`src/rtl/sched_serializador_if.sv`:
```
// Lane-side and serial-side signals of the 4:1 byte serializer scheduler.
// The master drives the lanes and enable; the slave (scheduler) drives the serial outputs.
interface sched_serializador_if #(
    parameter int unsigned WIDTH = 8
);
    logic             enable;
    logic [WIDTH-1:0] data_0p;
    logic [WIDTH-1:0] data_1p;
    logic [WIDTH-1:0] data_2p;
    logic [WIDTH-1:0] data_3p;
    logic             valid_0p;
    logic             valid_1p;
    logic             valid_2p;
    logic             valid_3p;
    logic [WIDTH-1:0] data_000;
    logic             valid_000;
    logic [1:0]       sel;
    logic             frame_strobe;
    logic             IDLE_OUT;

    modport master (
        output enable,
        output data_0p, data_1p, data_2p, data_3p,
        output valid_0p, valid_1p, valid_2p, valid_3p,
        input  data_000, valid_000, sel, frame_strobe, IDLE_OUT
    );

    modport slave (
        input  enable,
        input  data_0p, data_1p, data_2p, data_3p,
        input  valid_0p, valid_1p, valid_2p, valid_3p,
        output data_000, valid_000, sel, frame_strobe, IDLE_OUT
    );
endinterface

```
`src/rtl/sched_serializador.sv`:
```
// Single-clock 4-lane to 1-lane byte serializer scheduler: a 2-bit phase counter replaces
// the divided clocks, one frame is captured every 4 cycles, IDLE/ACTIVE/HOLD owns IDLE_OUT.
module sched_serializador #(
    parameter int unsigned WIDTH       = 8,
    parameter logic [7:0]  IDLE_SYM    = 8'hBC,
    parameter int unsigned IDLE_FRAMES = 2
) (
    input  logic                  clk_4f,
    input  logic                  reset,
    sched_serializador_if.slave   bus
);
    localparam int unsigned LANES = 4;
    localparam int unsigned CNT_W = 4;
    localparam logic [CNT_W-1:0] IDLE_LIM  = CNT_W'(IDLE_FRAMES);
    localparam logic [WIDTH-1:0] IDLE_BYTE = WIDTH'(IDLE_SYM);

    typedef enum logic [1:0] {
        ST_IDLE   = 2'd0,
        ST_ACTIVE = 2'd1,
        ST_HOLD   = 2'd2
    } state_e;

    state_e                       state_q, state_d;
    logic [CNT_W-1:0]             cnt_q, cnt_d;
    logic [1:0]                   phase_q, phase_d;
    logic                         strobe_q, strobe_d;
    logic [LANES-1:0][WIDTH-1:0]  f_data_q, f_data_d;
    logic [LANES-1:0]             f_valid_q, f_valid_d;
    logic [WIDTH-1:0]             out_data_q, out_data_d;
    logic                         out_valid_q, out_valid_d;

    logic [LANES-1:0][WIDTH-1:0]  lane_data_c;
    logic [LANES-1:0]             lane_valid_c;
    logic                         boundary_c;
    logic                         any_valid_c;
    logic [1:0]                   nxt_lane_c;
    state_e                       emit_state_c;
    logic [WIDTH-1:0]             emit_data_c;
    logic                         emit_valid_c;

    assign lane_data_c  = {bus.data_3p, bus.data_2p, bus.data_1p, bus.data_0p};
    assign lane_valid_c = {bus.valid_3p, bus.valid_2p, bus.valid_1p, bus.valid_0p};
    assign boundary_c   = (phase_q == 2'd3);
    assign any_valid_c  = |lane_valid_c;
    assign nxt_lane_c   = phase_q + 2'd1;

    // State register and all datapath flops.
    always_ff @(posedge clk_4f or negedge reset) begin
        if (!reset) begin
            state_q     <= ST_IDLE;
            cnt_q       <= '0;
            phase_q     <= '0;
            strobe_q    <= 1'b0;
            f_data_q    <= '0;
            f_valid_q   <= '0;
            out_data_q  <= IDLE_BYTE;
            out_valid_q <= 1'b0;
        end else begin
            state_q     <= state_d;
            cnt_q       <= cnt_d;
            phase_q     <= phase_d;
            strobe_q    <= strobe_d;
            f_data_q    <= f_data_d;
            f_valid_q   <= f_valid_d;
            out_data_q  <= out_data_d;
            out_valid_q <= out_valid_d;
        end
    end

    // Next state, evaluated only on the frame-boundary edge; enable=0 overrides everything.
    always_comb begin
        state_d = state_q;
        cnt_d   = cnt_q;
        if (boundary_c) begin
            unique case (state_q)
                ST_IDLE: begin
                    if (bus.enable && any_valid_c) begin
                        state_d = ST_ACTIVE;
                        cnt_d   = '0;
                    end
                end
                ST_ACTIVE: begin
                    if (!bus.enable) begin
                        state_d = ST_IDLE;
                        cnt_d   = '0;
                    end else if (!any_valid_c) begin
                        if (IDLE_LIM == CNT_W'(1)) begin
                            state_d = ST_IDLE;
                            cnt_d   = '0;
                        end else begin
                            state_d = ST_HOLD;
                            cnt_d   = CNT_W'(1);
                        end
                    end
                end
                ST_HOLD: begin
                    if (!bus.enable) begin
                        state_d = ST_IDLE;
                        cnt_d   = '0;
                    end else if (any_valid_c) begin
                        state_d = ST_ACTIVE;
                        cnt_d   = '0;
                    end else if ((cnt_q + CNT_W'(1)) == IDLE_LIM) begin
                        state_d = ST_IDLE;
                        cnt_d   = '0;
                    end else begin
                        cnt_d   = cnt_q + CNT_W'(1);
                    end
                end
                default: begin
                    state_d = ST_IDLE;
                    cnt_d   = '0;
                end
            endcase
        end
    end

    // Capture and emission: at the boundary lane 0 comes straight from the inputs with the new state.
    always_comb begin
        phase_d   = phase_q + 2'd1;
        strobe_d  = (phase_d == 2'd3);
        f_data_d  = f_data_q;
        f_valid_d = f_valid_q;
        if (boundary_c) begin
            f_data_d     = lane_data_c;
            f_valid_d    = lane_valid_c;
            emit_state_c = state_d;
            emit_data_c  = lane_data_c[0];
            emit_valid_c = lane_valid_c[0];
        end else begin
            emit_state_c = state_q;
            emit_data_c  = f_data_q[nxt_lane_c];
            emit_valid_c = f_valid_q[nxt_lane_c];
        end
        if ((emit_state_c != ST_IDLE) && emit_valid_c) begin
            out_data_d  = emit_data_c;
            out_valid_d = 1'b1;
        end else begin
            out_data_d  = IDLE_BYTE;
            out_valid_d = 1'b0;
        end
    end

    assign bus.data_000     = out_data_q;
    assign bus.valid_000    = out_valid_q;
    assign bus.sel          = phase_q;
    assign bus.frame_strobe = strobe_q;
    assign bus.IDLE_OUT     = (state_q == ST_IDLE);
endmodule

```
`src/flat_wrapper.sv`:
```
// flat-port wrapper written by rule: the top's interface ports become plain ports
module sched_serializador_flat 
#(
    parameter int unsigned WIDTH       = 8,
    parameter logic [7:0]  IDLE_SYM    = 8'hBC,
    parameter int unsigned IDLE_FRAMES = 2
)
  (clk_4f, reset, bus_enable, bus_data_0p, bus_data_1p, bus_data_2p, bus_data_3p, bus_valid_0p, bus_valid_1p, bus_valid_2p, bus_valid_3p, bus_data_000, bus_valid_000, bus_sel, bus_frame_strobe, bus_IDLE_OUT);
  sched_serializador_if #(.WIDTH(WIDTH)) bus_i ();
  input  logic clk_4f;
  input  logic reset;
  input wire logic [$bits(bus_i.enable)-1:0] bus_enable;
  input wire logic [$bits(bus_i.data_0p)-1:0] bus_data_0p;
  input wire logic [$bits(bus_i.data_1p)-1:0] bus_data_1p;
  input wire logic [$bits(bus_i.data_2p)-1:0] bus_data_2p;
  input wire logic [$bits(bus_i.data_3p)-1:0] bus_data_3p;
  input wire logic [$bits(bus_i.valid_0p)-1:0] bus_valid_0p;
  input wire logic [$bits(bus_i.valid_1p)-1:0] bus_valid_1p;
  input wire logic [$bits(bus_i.valid_2p)-1:0] bus_valid_2p;
  input wire logic [$bits(bus_i.valid_3p)-1:0] bus_valid_3p;
  output wire logic [$bits(bus_i.data_000)-1:0] bus_data_000;
  output wire logic [$bits(bus_i.valid_000)-1:0] bus_valid_000;
  output wire logic [$bits(bus_i.sel)-1:0] bus_sel;
  output wire logic [$bits(bus_i.frame_strobe)-1:0] bus_frame_strobe;
  output wire logic [$bits(bus_i.IDLE_OUT)-1:0] bus_IDLE_OUT;
  assign bus_i.enable = bus_enable;
  assign bus_i.data_0p = bus_data_0p;
  assign bus_i.data_1p = bus_data_1p;
  assign bus_i.data_2p = bus_data_2p;
  assign bus_i.data_3p = bus_data_3p;
  assign bus_i.valid_0p = bus_valid_0p;
  assign bus_i.valid_1p = bus_valid_1p;
  assign bus_i.valid_2p = bus_valid_2p;
  assign bus_i.valid_3p = bus_valid_3p;
  assign bus_data_000 = bus_i.data_000;
  assign bus_valid_000 = bus_i.valid_000;
  assign bus_sel = bus_i.sel;
  assign bus_frame_strobe = bus_i.frame_strobe;
  assign bus_IDLE_OUT = bus_i.IDLE_OUT;
  sched_serializador #(.WIDTH(WIDTH), .IDLE_SYM(IDLE_SYM), .IDLE_FRAMES(IDLE_FRAMES)) u_core (.clk_4f(clk_4f), .reset(reset), .bus(bus_i));
endmodule
```
`config.mk`:
```
export PLATFORM = ihp-sg13g2
export DESIGN_NAME = sched_serializador_flat
export DESIGN_NICKNAME = d
export VERILOG_FILES = /design/src/rtl/sched_serializador_if.sv /design/src/rtl/sched_serializador.sv /design/src/flat_wrapper.sv
export SDC_FILE = /design/constraint.sdc
export NUM_CORES = 1
export LEC_CHECK = 0
export BUFFER_PORTS_ARGS = -buffer_cell sg13g2_buf_2
export CORE_MARGIN = 30
export CORE_UTILIZATION = 35
export DETAILED_ROUTE_END_ITERATION = 8
export GPL_TIMING_DRIVEN = 0
export PLACE_DENSITY = 0.54
export SLEW_MARGIN = 10
export SYNTH_ARGS = -nofsm -noshare
export SYNTH_HDL_FRONTEND = slang
export SYNTH_SLANG_ARGS = --single-unit
```
`constraint.sdc`:
```
create_clock -name clk_4f -period 1.59 [get_ports clk_4f]
set_input_delay 0.0795 -clock clk_4f [delete_from_list [all_inputs] [get_ports clk_4f]]
set_output_delay 0.0795 -clock clk_4f [all_outputs]
set_load 0.005 [all_outputs]
```
==> Word level (Yosys, flattened, before mapping) <==
Index checks and enable logic that the tools add are counted.
{ "word_totals": {"ff_bits": 54, "inputBits": 39, "out_inout_bits": 13, "word_cells": 51} }
{ "classes": {"n_addsub": 2, "n_lt_le_gt_ge": 1, "eq_ne": 7, "n_mux": 24, "reduce_logical": 6} }
{ "ops": {"columns": ["operator", "n"], "rows": [
  ["$mux W4", 6],
  ["$mux W8", 3],
  ["$bmux W8 S2", 1],
  ["$mux W2", 8],
  ["$pmux W4 S3", 1],
  ["$eq A2 B2 Y1 const B", 3],
  ["$pmux W2 S3", 1],
  ["$add A4 B1 Y4 const B", 1],
  ["$eq A4 B2 Y1 const B", 1],
  ["$reduce_or A4 Y1", 1],
  ["$lt A2 B3 Y1 const B", 1],
  ["$mux W1", 3],
  ["$ne A3 B3 Y1 const B", 1],
  ["$reduce_and A3 Y1", 1],
  ["$add A2 B1 Y2 const B", 1],
  ["$bmux W1 S2", 1],
  ["$eq A2 B1 Y1 const B", 1],
  ["$logic_and A1 B1 Y1", 2],
  ["$logic_not A2 Y1", 1],
  ["$ne A2 B1 Y1 const B", 1],
  ["$reduce_bool A2 Y1", 1]
]} }

==> Logic depth before layout (Yosys ltp) <==
Gate-level depths: netlist (run 1).
{ "depth": {"depth_word": 11, "depth_mapped": 7, "mapped_depth_nobuf": 4} }

==> Least setup slack after synthesis (run 1) <==
OpenSTA, ideal clock, no wires.
{ "synth_timing": {"kind": "reg-to-reg", "startpoint": "register u_core.phase_q[0], in the netlist u_core.bus.sel[0]", "endpoint": "register u_core.out_data_q[0], in the netlist u_core.bus.data_000[0]", "setup_ns": 0.125, "arrival_ns": 0.811, "required_time_ns": 1.465, "setup_slack_ns": 0.654, "stages_incl_launch_ff": 8, "path_buffers": 3, "period_less_slack_ns": 0.936, "path_cell_list": "dfrbpq_1 buf_8 and2_1 buf_8 nand3_1 a221oi_1 buf_2 nor3_1"} }
{ "synth_between": {"elab_chain_len": 6, "elab_cells_between_ends": 13, "cone_classes": "1 x add/sub; 1 x eq/ne; 9 x mux; 2 x reduce/logical"} }
{ "synth_lines": {"columns": ["element", "line_no", "text"], "rows": [
  ["start, declared", "sched_serializador.sv:25", "logic [1:0] phase_q, phase_d;"],
  ["start signal, assigned", "sched_serializador.sv:61", "phase_q <= phase_d;"],
  ["$add A2 B1 Y2 or $eq A2 B2 Y1 (tied branches)", "sched_serializador.sv:45, sched_serializador.sv:43", null],
  ["$bmux W1 S2 or $mux W2 (tied branches)", "sched_serializador.sv:133, sched_serializador.sv:74", null],
  ["$mux W1 (not written as such) or $mux W2 (tied branches)", "sched_serializador.sv:133, sched_serializador.sv:124", null],
  ["$mux W1 or $reduce_bool A2 Y1 (tied branches)", "sched_serializador.sv:124, sched_serializador.sv:135", null],
  ["$logic_and A1 B1 Y1", "sched_serializador.sv:135", "if ((emit_state_c != ST_IDLE) && emit_valid_c) begin"],
  ["$mux W8 *", "sched_serializador.sv:135", null],
  ["named net u_core.out_data_d[0]", "sched_serializador.sv:29", "logic [WIDTH-1:0] out_data_q, out_data_d;"],
  ["end signal, assigned", "sched_serializador.sv:65", "out_data_q <= out_data_d;"],
  ["end, declared", "sched_serializador.sv:29", null]
]} }
The timed path passes the listed nets; every way through them passes the cells marked *. The select of a mux whose other input is x is not followed.
A chain may end at the register's enable or synchronous reset.

==> Worst setup path after layout (run 1) <==
{ "layout_timing": {"startpoint": "register u_core.phase_q[1], in the netlist u_core.bus.sel[1]", "endpoint": "register u_core.f_data_q[27] in the netlist's numbering"} }
{ "layout_between": {"elab_chain_len": 1} }
{ "layout_lines": {"columns": ["element", "line_no", "text"], "rows": [
  ["$eq A2 B2 Y1", "sched_serializador.sv:43", "assign boundary_c = (phase_q == 2'd3);"],
  ["end signal, assigned", "sched_serializador.sv:63", "f_data_q <= f_data_d;"],
  ["end, declared", "sched_serializador.sv:27", "logic [LANES-1:0][WIDTH-1:0] f_data_q, f_data_d;"]
]} }
No other way between the ends.

==> metrics.txt, run 1 <==
status=finished clean; routed length on Metal3=3.461 mm; Hold Path Origin=bus_data_1p[5]; first-pass GRT wire length=11.92 mm; Rel. slew slack=86.76%; Initial Util=36.38%; Slew Limit Fails=0; Syn Nets=209; Synth Area per Inst=22.96 sq um; worst path required time=1.71 ns; total congestion overflow=0; # IOs=52; synth warn=1; leakage=405.4 nW; register area share after synthesis=56.49%; number of global-route vias before repair=1632; Bufs on Longest Clock Path=2; post-route minimum period=1.416 ns; library cells used by synthesis=24; floorplan row count=27; number of setup violations in the final report=0; Critical Path Start Type=flop; switching pwr=0.0003370 W; PortBufs=51; DPL Wire Length=6.352 mm; Metal2 Routed Length=4.527 mm; antenna viol nets, final=0; most used cell, CP=buf_8; max frequency=706.2 MHz; skew final=0.003651 ns; detail-routed via count per cell=5.873; TritonCTS buffer count=9; largest net degree at the start of global routing=9; tapcell count=0; CP max-delay cell=dfrbpq_1; post-CTS setup buffers=0; # Max-Cap Violations=0; Placer Congestion=0.5058; clock-pin slew on the worst setup and hold paths=0.05 ns; CP max stage delay=0.27 ns; P&R area growth vs syn=19.01%; Worst Max-Slew Pin Slew=0.3320 ns; Min-Delay Path Class=in2reg; worst setup path class=reg2reg; Die ar.=27420 sq um; setup_tns=0 ns; DR vias=1474; maximum VDD drop=5.408 mV; Core Footprint=10730 sq um; Sw Ratio=15.30%; # nets final=289; initial drt markers=77; GRT Util Overall=4.174%; CP top delay family=buffers and inverters; Synth Instances=170; number of fill cells=648; Post-Route WL=8.019 mm; drt drc=0; ANT cells=0; final hold violations=0; wire per inst=31.95 um; crit share post-route=89.06%; CTS sink cnt=45; PD cells=474.2 nW/um^2; crit path max fanout=8; RR Startpoint=u_core.bus.sel[1]; Die Width=165.6 um; Area after DPL=4496 sq um; CTS tree=done; Bufs and invs on worst path=5; Metal4 routed WL=30 um; Syn Std Cell Area=3903 sq um; number of synthesized register bits=45; H-tree Lvls=3; total iterations of the first detailed-routing run=4; unrepaired setup endpoints after global routing=no; final core utilization=43.29%; Finished Cell Area=4645 sq um; Cell Chain, Critical Path=and2_1 -> buf_8 -> buf_8 -> buf_1 -> buf_4 -> buf_2 -> mux2_1; Placed Cells=239; Clk pwr share=21.0%; worst skew pair latency=0.23 ns; crit end category=flop; Hold Buf Count CTS=0; Flop pwr share=71.6%; layout cell share with drive strength beyond 1=29.48%; Critical path origin=u_core.bus.sel[1]; Logic pwr share=7.4%; initial antenna violation count=0; crit path DAT=1.53 ns; max-fanout violation count=0; Internal=0.001865 W; Clock Tree Root=buf_4; Final Non-Filler Cells=251; post-CTS resize count=0; Chip Height=165.6 um; final hold slack=0.03319 ns
==> registers in the layout (all words and copies together), names as in the netlist <==
name	count
u_core.bus.sel	2
u_core.f_data_q	24
u_core.f_valid_q	3
u_core.cnt_q	4
u_core.bus.data_000	8
u_core.state_q	2
u_core.bus.frame_strobe	1
u_core.bus.valid_000	1
==> cells by family after synthesis <==
group,share of synthesized area (%)
flip-flops,56.49
AND/OR/NAND/NOR,10.32
multiplexers,21.80
buffers and inverters,7.299
AO/OA/AOI/OAI,3.716
XOR/XNOR,0.3719
==> routing by layer <==
| metal | vias to the layer above | part of all wire, % | global-route usage, % |
|---|---|---|---|
| Metal5 | - | 0 | 0 |
| Metal1 | 805 | - | - |
| Metal3 | 11 | 43 | 6.434 |
| Metal2 | 658 | 56 | 10.75 |
| Metal4 | 0 | 0.37 | 0 |
==> area by class of cell <==
| class | instances | area [sq um] | share of cell area, % |
|---|---|---|---|
| inverter | 17 | 92.53 | 1.992 |
| clock inverter | 3 | 16.33 | 0.3516 |
| timing repair buffer | 69 | 595.1 | 12.81 |
| clock buffer | 9 | 130.6 | 2.813 |
| multi-input combinational | 96 | 1413 | 30.43 |
| buffer | 12 | 192.3 | 4.141 |
| sequential | 45 | 2205 | 47.46 |
==> synth_stat cells <==
master,count,area [sq um]
dfrbpq_1,45,2204
mux2_1,28,508.0
inv_1,17,92.53
nor3_1,10,90.72
mux4_1,9,342.9
nand2_1,9,65.32
buf_2,5,45.36
buf_8,5,117.9
nor2_1,5,36.29
o21ai_1,5,45.36
and2_1,4,36.29
nand3_1,4,36.29
nand4_1,4,43.55
nor2b_1,4,36.29
a21oi_1,3,27.22
a22oi_1,3,32.55
a21o_1,2,25.40
buf_4,2,29.03
a221oi_1,1,14.52
and3_1,1,12.70
nor4_2,1,21.77
or2_1,1,9.072
or4_1,1,14.52
xor2_1,1,14.52
==> layout by cell type (no fill, tap or decap), drive strengths merged, types with 2 or more instances in the layout <==
cell type / instances
buf: 90
dfrbpq: 45
mux2: 28
inv: 20
nor3: 10
nand2: 9
mux4: 9
nor2: 5
o21ai: 5
nand3: 4
and2: 4
nor2b: 4
nand4: 4
a21oi: 3
a22oi: 3
a21o: 2
==> power by group through the flow <==
| stage | Sequential [W] | Clock (W) | Combinational, W |
|---|---|---|---|
| finish | 0.00158 | 0.000462 | 0.000164 |
| global route | 0.00158 | 0.000516 | 0.000179 |
| CTS | 0.00158 | 0.000480 | 0.000166 |
| detailed placement | 0.00159 | 0 | 0.000165 |
| global placement | 0.00159 | 0 | 0.000153 |
| floorplan | 0.00159 | 0 | 0.0000846 |
==> final timing paths <==
kind | endpoint | slack, ns | cells past startpoint
worst min-delay path | u_core.f_data_q[13] | 0.03 | 2
worst min register to register | u_core.f_data_q[30] | 0.32 | 1
min in group asynchronous | u_core.state_q[0] | 0.15 | 2
worst max register to register | u_core.f_data_q[27] | 0.17 | 7
max in group asynchronous | u_core.f_data_q[15] | 0.88 | 4
worst max-delay path | u_core.f_data_q[27] | 0.17 | 7
==> per-stage QoR <==
step	total power (W)	setup WS, ns
floorplan	0.001675	0.6539
global placement	0.001747	0.5474
detailed placement	0.001760	0.06242
CTS	0.002223	0.03500
global route	0.002274	0.08325
finish	0.002203	0.1739
No activity file was read; power rests on OpenSTA's default activity.
==> run 2: changes to the inputs <==
CORE_MARGIN = 20   (was 30)
CORE_UTILIZATION = 57   (was 35)
PLACE_DENSITY = 0.83   (was 0.54)
==> metrics.txt, run 2 (same netlist as run 1, synthesis figures left out) <==
commonest non-fill, non-tap cell in the layout=buf_2; Endpoint, Worst Hold=u_core.f_data_q[22]; crit path max fanout=8; first-pass GRT wire length=10.61 mm; Critical Path Start Type=flop; final core utilization=70.76%; final hold violations=0; maximum VDD drop=4.187 mV; crit end category=flop; PortBufs=51; H-tree Lvls=3; # nets final=288; unrepaired setup endpoints after global routing=no; Slew Limit Fails=0; floorplan row count=21; Min-Delay Path Class=in2reg; P&R area growth vs syn=18.83%; GRT Util Overall=6.469%; max frequency=711.7 MHz; TritonCTS buffer count=9; Internal=0.001865 W; leakage=149.4 nW; Bufs on Longest Clock Path=2; Chip Height=122.7 um; Largest Register=u_core.f_data_q; initial antenna violation count=0; worst hold stages=2; CP max stage delay=0.22 ns; skew final=0.003243 ns; most frequent cells in the layout=buf_2 (57), dfrbpq_1 (45), mux2_1 (28), inv_1 (20), buf_1 (16); Worst Max-Slew Pin Slew=0.3528 ns; Power Total=0.002187 W; Rel. slew slack=85.93%; crit share post-route=88.36%; worst skew pair latency=0.22 ns; most used cell, CP=buf_8; CP max-delay cell=buf_1; Reg2Reg Setup Slack=0.19 ns; Flop pwr share=72.2%; Die Width=122.7 um; total congestion overflow=0; Clk pwr share=20.4%; Hold Path Origin=bus_data_2p[6]; detail-routed via count per cell=6.008; antenna viol nets, final=0; switching pwr=0.0003217 W; DPL Wire Length=5.567 mm; # IOs=52; drt drc=0; layout cell share with drive strength beyond 1=29.60%; CTS tree=done; terminus of the critical flop-to-flop path=u_core.f_data_q[26]; Sw Ratio=14.71%; status=finished clean; Clock Tree Root=buf_4; RR Startpoint=u_core.bus.sel[0]; wire per inst=27.94 um; PD cells=471.6 nW/um^2; max-fanout violation count=0; post-CTS setup buffers=0; Bufs and invs on worst path=6; number of setup violations in the final report=0; max FFs per register=24; total iterations of the first detailed-routing run=4; DR vias=1502; number of global-route vias before repair=1565; CP top delay family=buffers and inverters; Die ar.=15070 sq um; setup_tns=0 ns; tapcell count=0; CTS sink cnt=45; clock-pin slew on the worst setup and hold paths=0.04 ns; worst setup path class=reg2reg; crit path DAT=1.51 ns; largest net degree at the start of global routing=9; Placer Congestion=0.5130; post-route minimum period=1.405 ns; reg2reg path depth=8; worst path required time=1.70 ns; Cell Chain, Critical Path=buf_8 -> and2_1 -> buf_8 -> buf_8 -> buf_1 -> buf_4 -> buf_2 -> mux2_1; ANT cells=0; Core Footprint=6554 sq um; Initial Util=59.55%; Logic pwr share=7.4%; initial drt markers=52; # Max-Cap Violations=0; Post-Route WL=6.984 mm
## run 2: worst reg2reg max path, stage delays in order (launching register included)
cell,delay (ns)
dfrbpq_1,0.20
buf_8,0.09
and2_1,0.10
buf_8,0.08
buf_8,0.07
buf_1,0.22
buf_4,0.18
buf_2,0.16
mux2_1,0.20
## run 2: worst max-delay path by stage
| stage | startpoint | slack, ns | endpoint | cells past startpoint |
|---|---|---|---|---|
| final | u_core.bus.sel[0] | 0.19 | u_core.f_data_q[26] | 8 |
| after global routing | u_core.bus.sel[1] | 0.09 | u_core.f_data_q[26] | 7 |
| after CTS | u_core.bus.sel[0] | 0.07 | u_core.f_data_q[26] | 8 |
| after detailed placement | u_core.bus.sel[1] | 0.09 | u_core.f_data_q[26] | 7 |
| after global placement | u_core.bus.sel[0] | 0.58 | u_core.bus.data_000[0] | 7 |
| after floorplan | u_core.bus.sel[0] | 0.65 | u_core.bus.data_000[0] | 7 |
## run 2: power groups by stage
stage                     Clock [W]  Combinational (W)  Sequential (W)
after global placement            0           0.000147         0.00159
final                      0.000447           0.000161         0.00158
after detailed placement          0           0.000161         0.00160
after global routing       0.000487           0.000175         0.00158
after CTS                  0.000453           0.000162         0.00158
after floorplan                   0          0.0000846         0.00159
## run 2: stage by stage
stage          cells  hold WS (ns)  area, sq um  worst slack, ns
4_1_cts          250       0.03529         4636          0.06868
5_1_grt          250       0.02488         4638          0.09233
6_report         250       0.04313         4638           0.1850
3_5_place_dp     238        0.2686         4489          0.08701
3_3_place_gp     221        0.2671         4365           0.5788
2_1_floorplan    170        0.1765         3903           0.6539
## run 2: repair_timing
item / 4_1_cts / 5_1_grt
setup endpoints to repair: 0 / 5
hold buffers: 0 / 0
resized for setup: 0 / 1
## run 2: per-layer routing
metal | global-route usage (%) | wire (um)
Metal4 | 0 | 156
Metal3 | 9.991 | 2923
Metal2 | 16.75 | 3904
Metal5 | 0 | 0
## run 2: layout make-up
type | instances | area [sq um]
buffer | 12 | 192.3
clock buffer | 9 | 130.6
clock inverter | 3 | 16.33
fill | 301 | 1916
inverter | 17 | 92.53
multi-input combinational | 96 | 1413
sequential | 45 | 2205
timing repair buffer | 68 | 587.9
==> run 3: changes to the inputs <==
CELL_PAD_IN_SITES_DETAIL_PLACEMENT = 1   (was default)
CELL_PAD_IN_SITES_GLOBAL_PLACEMENT = 2   (was default)
CORE_UTILIZATION = 40   (was 57)
PLACE_DENSITY = 0.82   (was 0.83)
==> metrics.txt, run 3 (same netlist as run 1, synthesis figures left out) <==
status=finished clean; max frequency=717.8 MHz; clock-pin slew on the worst setup and hold paths=0.05 ns; Slew Limit Fails=0; most frequent cells in the layout=buf_2 (57), dfrbpq_1 (45), mux2_1 (28), inv_1 (20), buf_1 (17); DPL Wire Length=5.994 mm; crit share post-route=87.62%; leakage=301.4 nW; Worst Max-Slew Pin Slew=0.3411 ns; unrepaired setup endpoints after global routing=no; CP top delay family=buffers and inverters; number of global-route vias before repair=1683; CP max stage delay=0.26 ns; max-fanout violation count=0; max FFs per register=24; skew final=0.006704 ns; wire per inst=29.90 um; CP max-delay cell=dfrbpq_1; worst skew pair latency=0.23 ns; commonest non-fill, non-tap cell in the layout=buf_2; drt drc=0; Multi-input gate area=1413 sq um; post-route minimum period=1.393 ns; FF+latch area=2205 sq um; GRT Util Overall=5.556%; Post-Route WL=7.506 mm; Sw Ratio=15.13%; worst path required time=1.70 ns; Setup Slack @ Placement=0.09236 ns; Metal4 routed WL=7 um; routed length on Metal3=3.185 mm; P&R area growth vs syn=19.01%; Critical Path Start Type=flop; most used cell, CP=buf_8; crit path DAT=1.51 ns; Clk pwr share=20.8%; # IOs=52; number of setup violations in the final report=0; Flop pwr share=71.8%; Crit path depth=7; Chip Height=138.8 um; total congestion overflow=0; initial drt markers=36; # nets final=289; Min-Delay Path Class=in2reg; switching pwr=0.0003325 W; Reg2Reg Setup Slack=0.20 ns; setup_tns=0 ns; PD cells=473.2 nW/um^2; Die Width=138.8 um; Critical path origin=u_core.bus.sel[1]; crit end category=flop; CTS tree=done; Clock Tree Root=buf_4; layout cell share with drive strength beyond 1=29.48%; H-tree Lvls=3; maximum VDD drop=1.783 mV; crit path max fanout=8; Placer Congestion=0.5273; worst setup path class=reg2reg; final hold slack=0.03157 ns; Initial Util=41.97%; initial antenna violation count=0; DR vias=1442; total iterations of the first detailed-routing run=2; number of fill cells=592; Logic pwr share=7.4%; reg2reg path depth=7; critical path endpoint=u_core.f_data_q[26]; RR Startpoint=u_core.bus.sel[1]; Bufs and invs on worst path=5; tapcell count=0; detail-routed via count per cell=5.745; CTS sink cnt=45; Cell Chain, Critical Path=and2_1 -> buf_8 -> buf_8 -> buf_1 -> buf_4 -> buf_2 -> mux2_1; Internal=0.001865 W; final hold violations=0; largest net degree at the start of global routing=9; Rel. slew slack=86.39%; Metal2 Routed Length=4.313 mm; floorplan row count=25; terminus of the critical flop-to-flop path=u_core.f_data_q[26]; PortBufs=51; first-pass GRT wire length=11.56 mm; TritonCTS buffer count=9; Die ar.=19260 sq um; Largest Register=u_core.f_data_q; # Max-Cap Violations=0; Final Worst Setup Slack=0.1969 ns; Bufs on Longest Clock Path=2; antenna viol nets, final=0; ANT cells=0; Core Footprint=9299 sq um
run 3: worst min path at each step:
| stage | startpoint | to | slack (ns) | depth (start not counted) |
|---|---|---|---|---|
| after floorplan | reset | u_core.bus.data_000[0] | 0.18 | 0 |
| after global placement | bus_data_2p[0] | u_core.f_data_q[16] | 0.27 | 2 |
| after detailed placement | bus_data_2p[2] | u_core.f_data_q[18] | 0.27 | 2 |
| after CTS | bus_data_1p[2] | u_core.f_data_q[10] | 0.02 | 2 |
| after global routing | bus_data_2p[2] | u_core.f_data_q[18] | 0.007 | 2 |
| final | bus_data_2p[2] | u_core.f_data_q[18] | 0.03 | 2 |
run 3: metrics by stage:
step                      util (%)  std cells  area, sq um  total power, W
final                        49.95        251         4645        0.002198
after global routing         49.95        251         4645        0.002268
after CTS                    49.93        251         4643        0.002217
after detailed placement     48.35        239         4496        0.001761
after global placement       46.95        221         4365        0.001747
after floorplan                  -        170         3903        0.001675
run 3: routing by layer:
metal | up-vias | track usage [%] | share of wire (%)
Metal3 | 4 | 8.651 | 42
Metal5 | - | 0 | 0
Metal4 | 0 | 0 | 0.093
Metal1 | 803 | - | -
Metal2 | 635 | 14.28 | 57
run 3: layout make-up:
type	instances	share of cell area, %
clock inverters	3	0.3516
multi-input cells	96	30.43
flip-flops and latches	45	47.46
plain buffers	12	4.141
repair buffers	69	12.81
clock buffers	9	2.813
inverters	17	1.992
run 3: worst reg2reg max path: stages, from the launching register on:
cell and delay [ns]:
dfrbpq_1 0.26, and2_1 0.14, buf_8 0.08, buf_8 0.07
buf_1 0.21, buf_4 0.18, buf_2 0.16, mux2_1 0.19
run 3: timing repair:
action                                  in CTS  in global routing
hold buffers                                 0                  0
endpoints found under the setup margin       0                  1
gates resized for setup                      0                  1
setup buffers                                0                  0
run 3: power by group through the flow:
stage,clock (W),sequential (W),combinational [W]
after floorplan,0,0.00159,0.0000846
final,0.000457,0.00158,0.000163
after detailed placement,0,0.00160,0.000165
after CTS,0.000473,0.00158,0.000166
after global placement,0,0.00160,0.000152
after global routing,0.000508,0.00158,0.000179
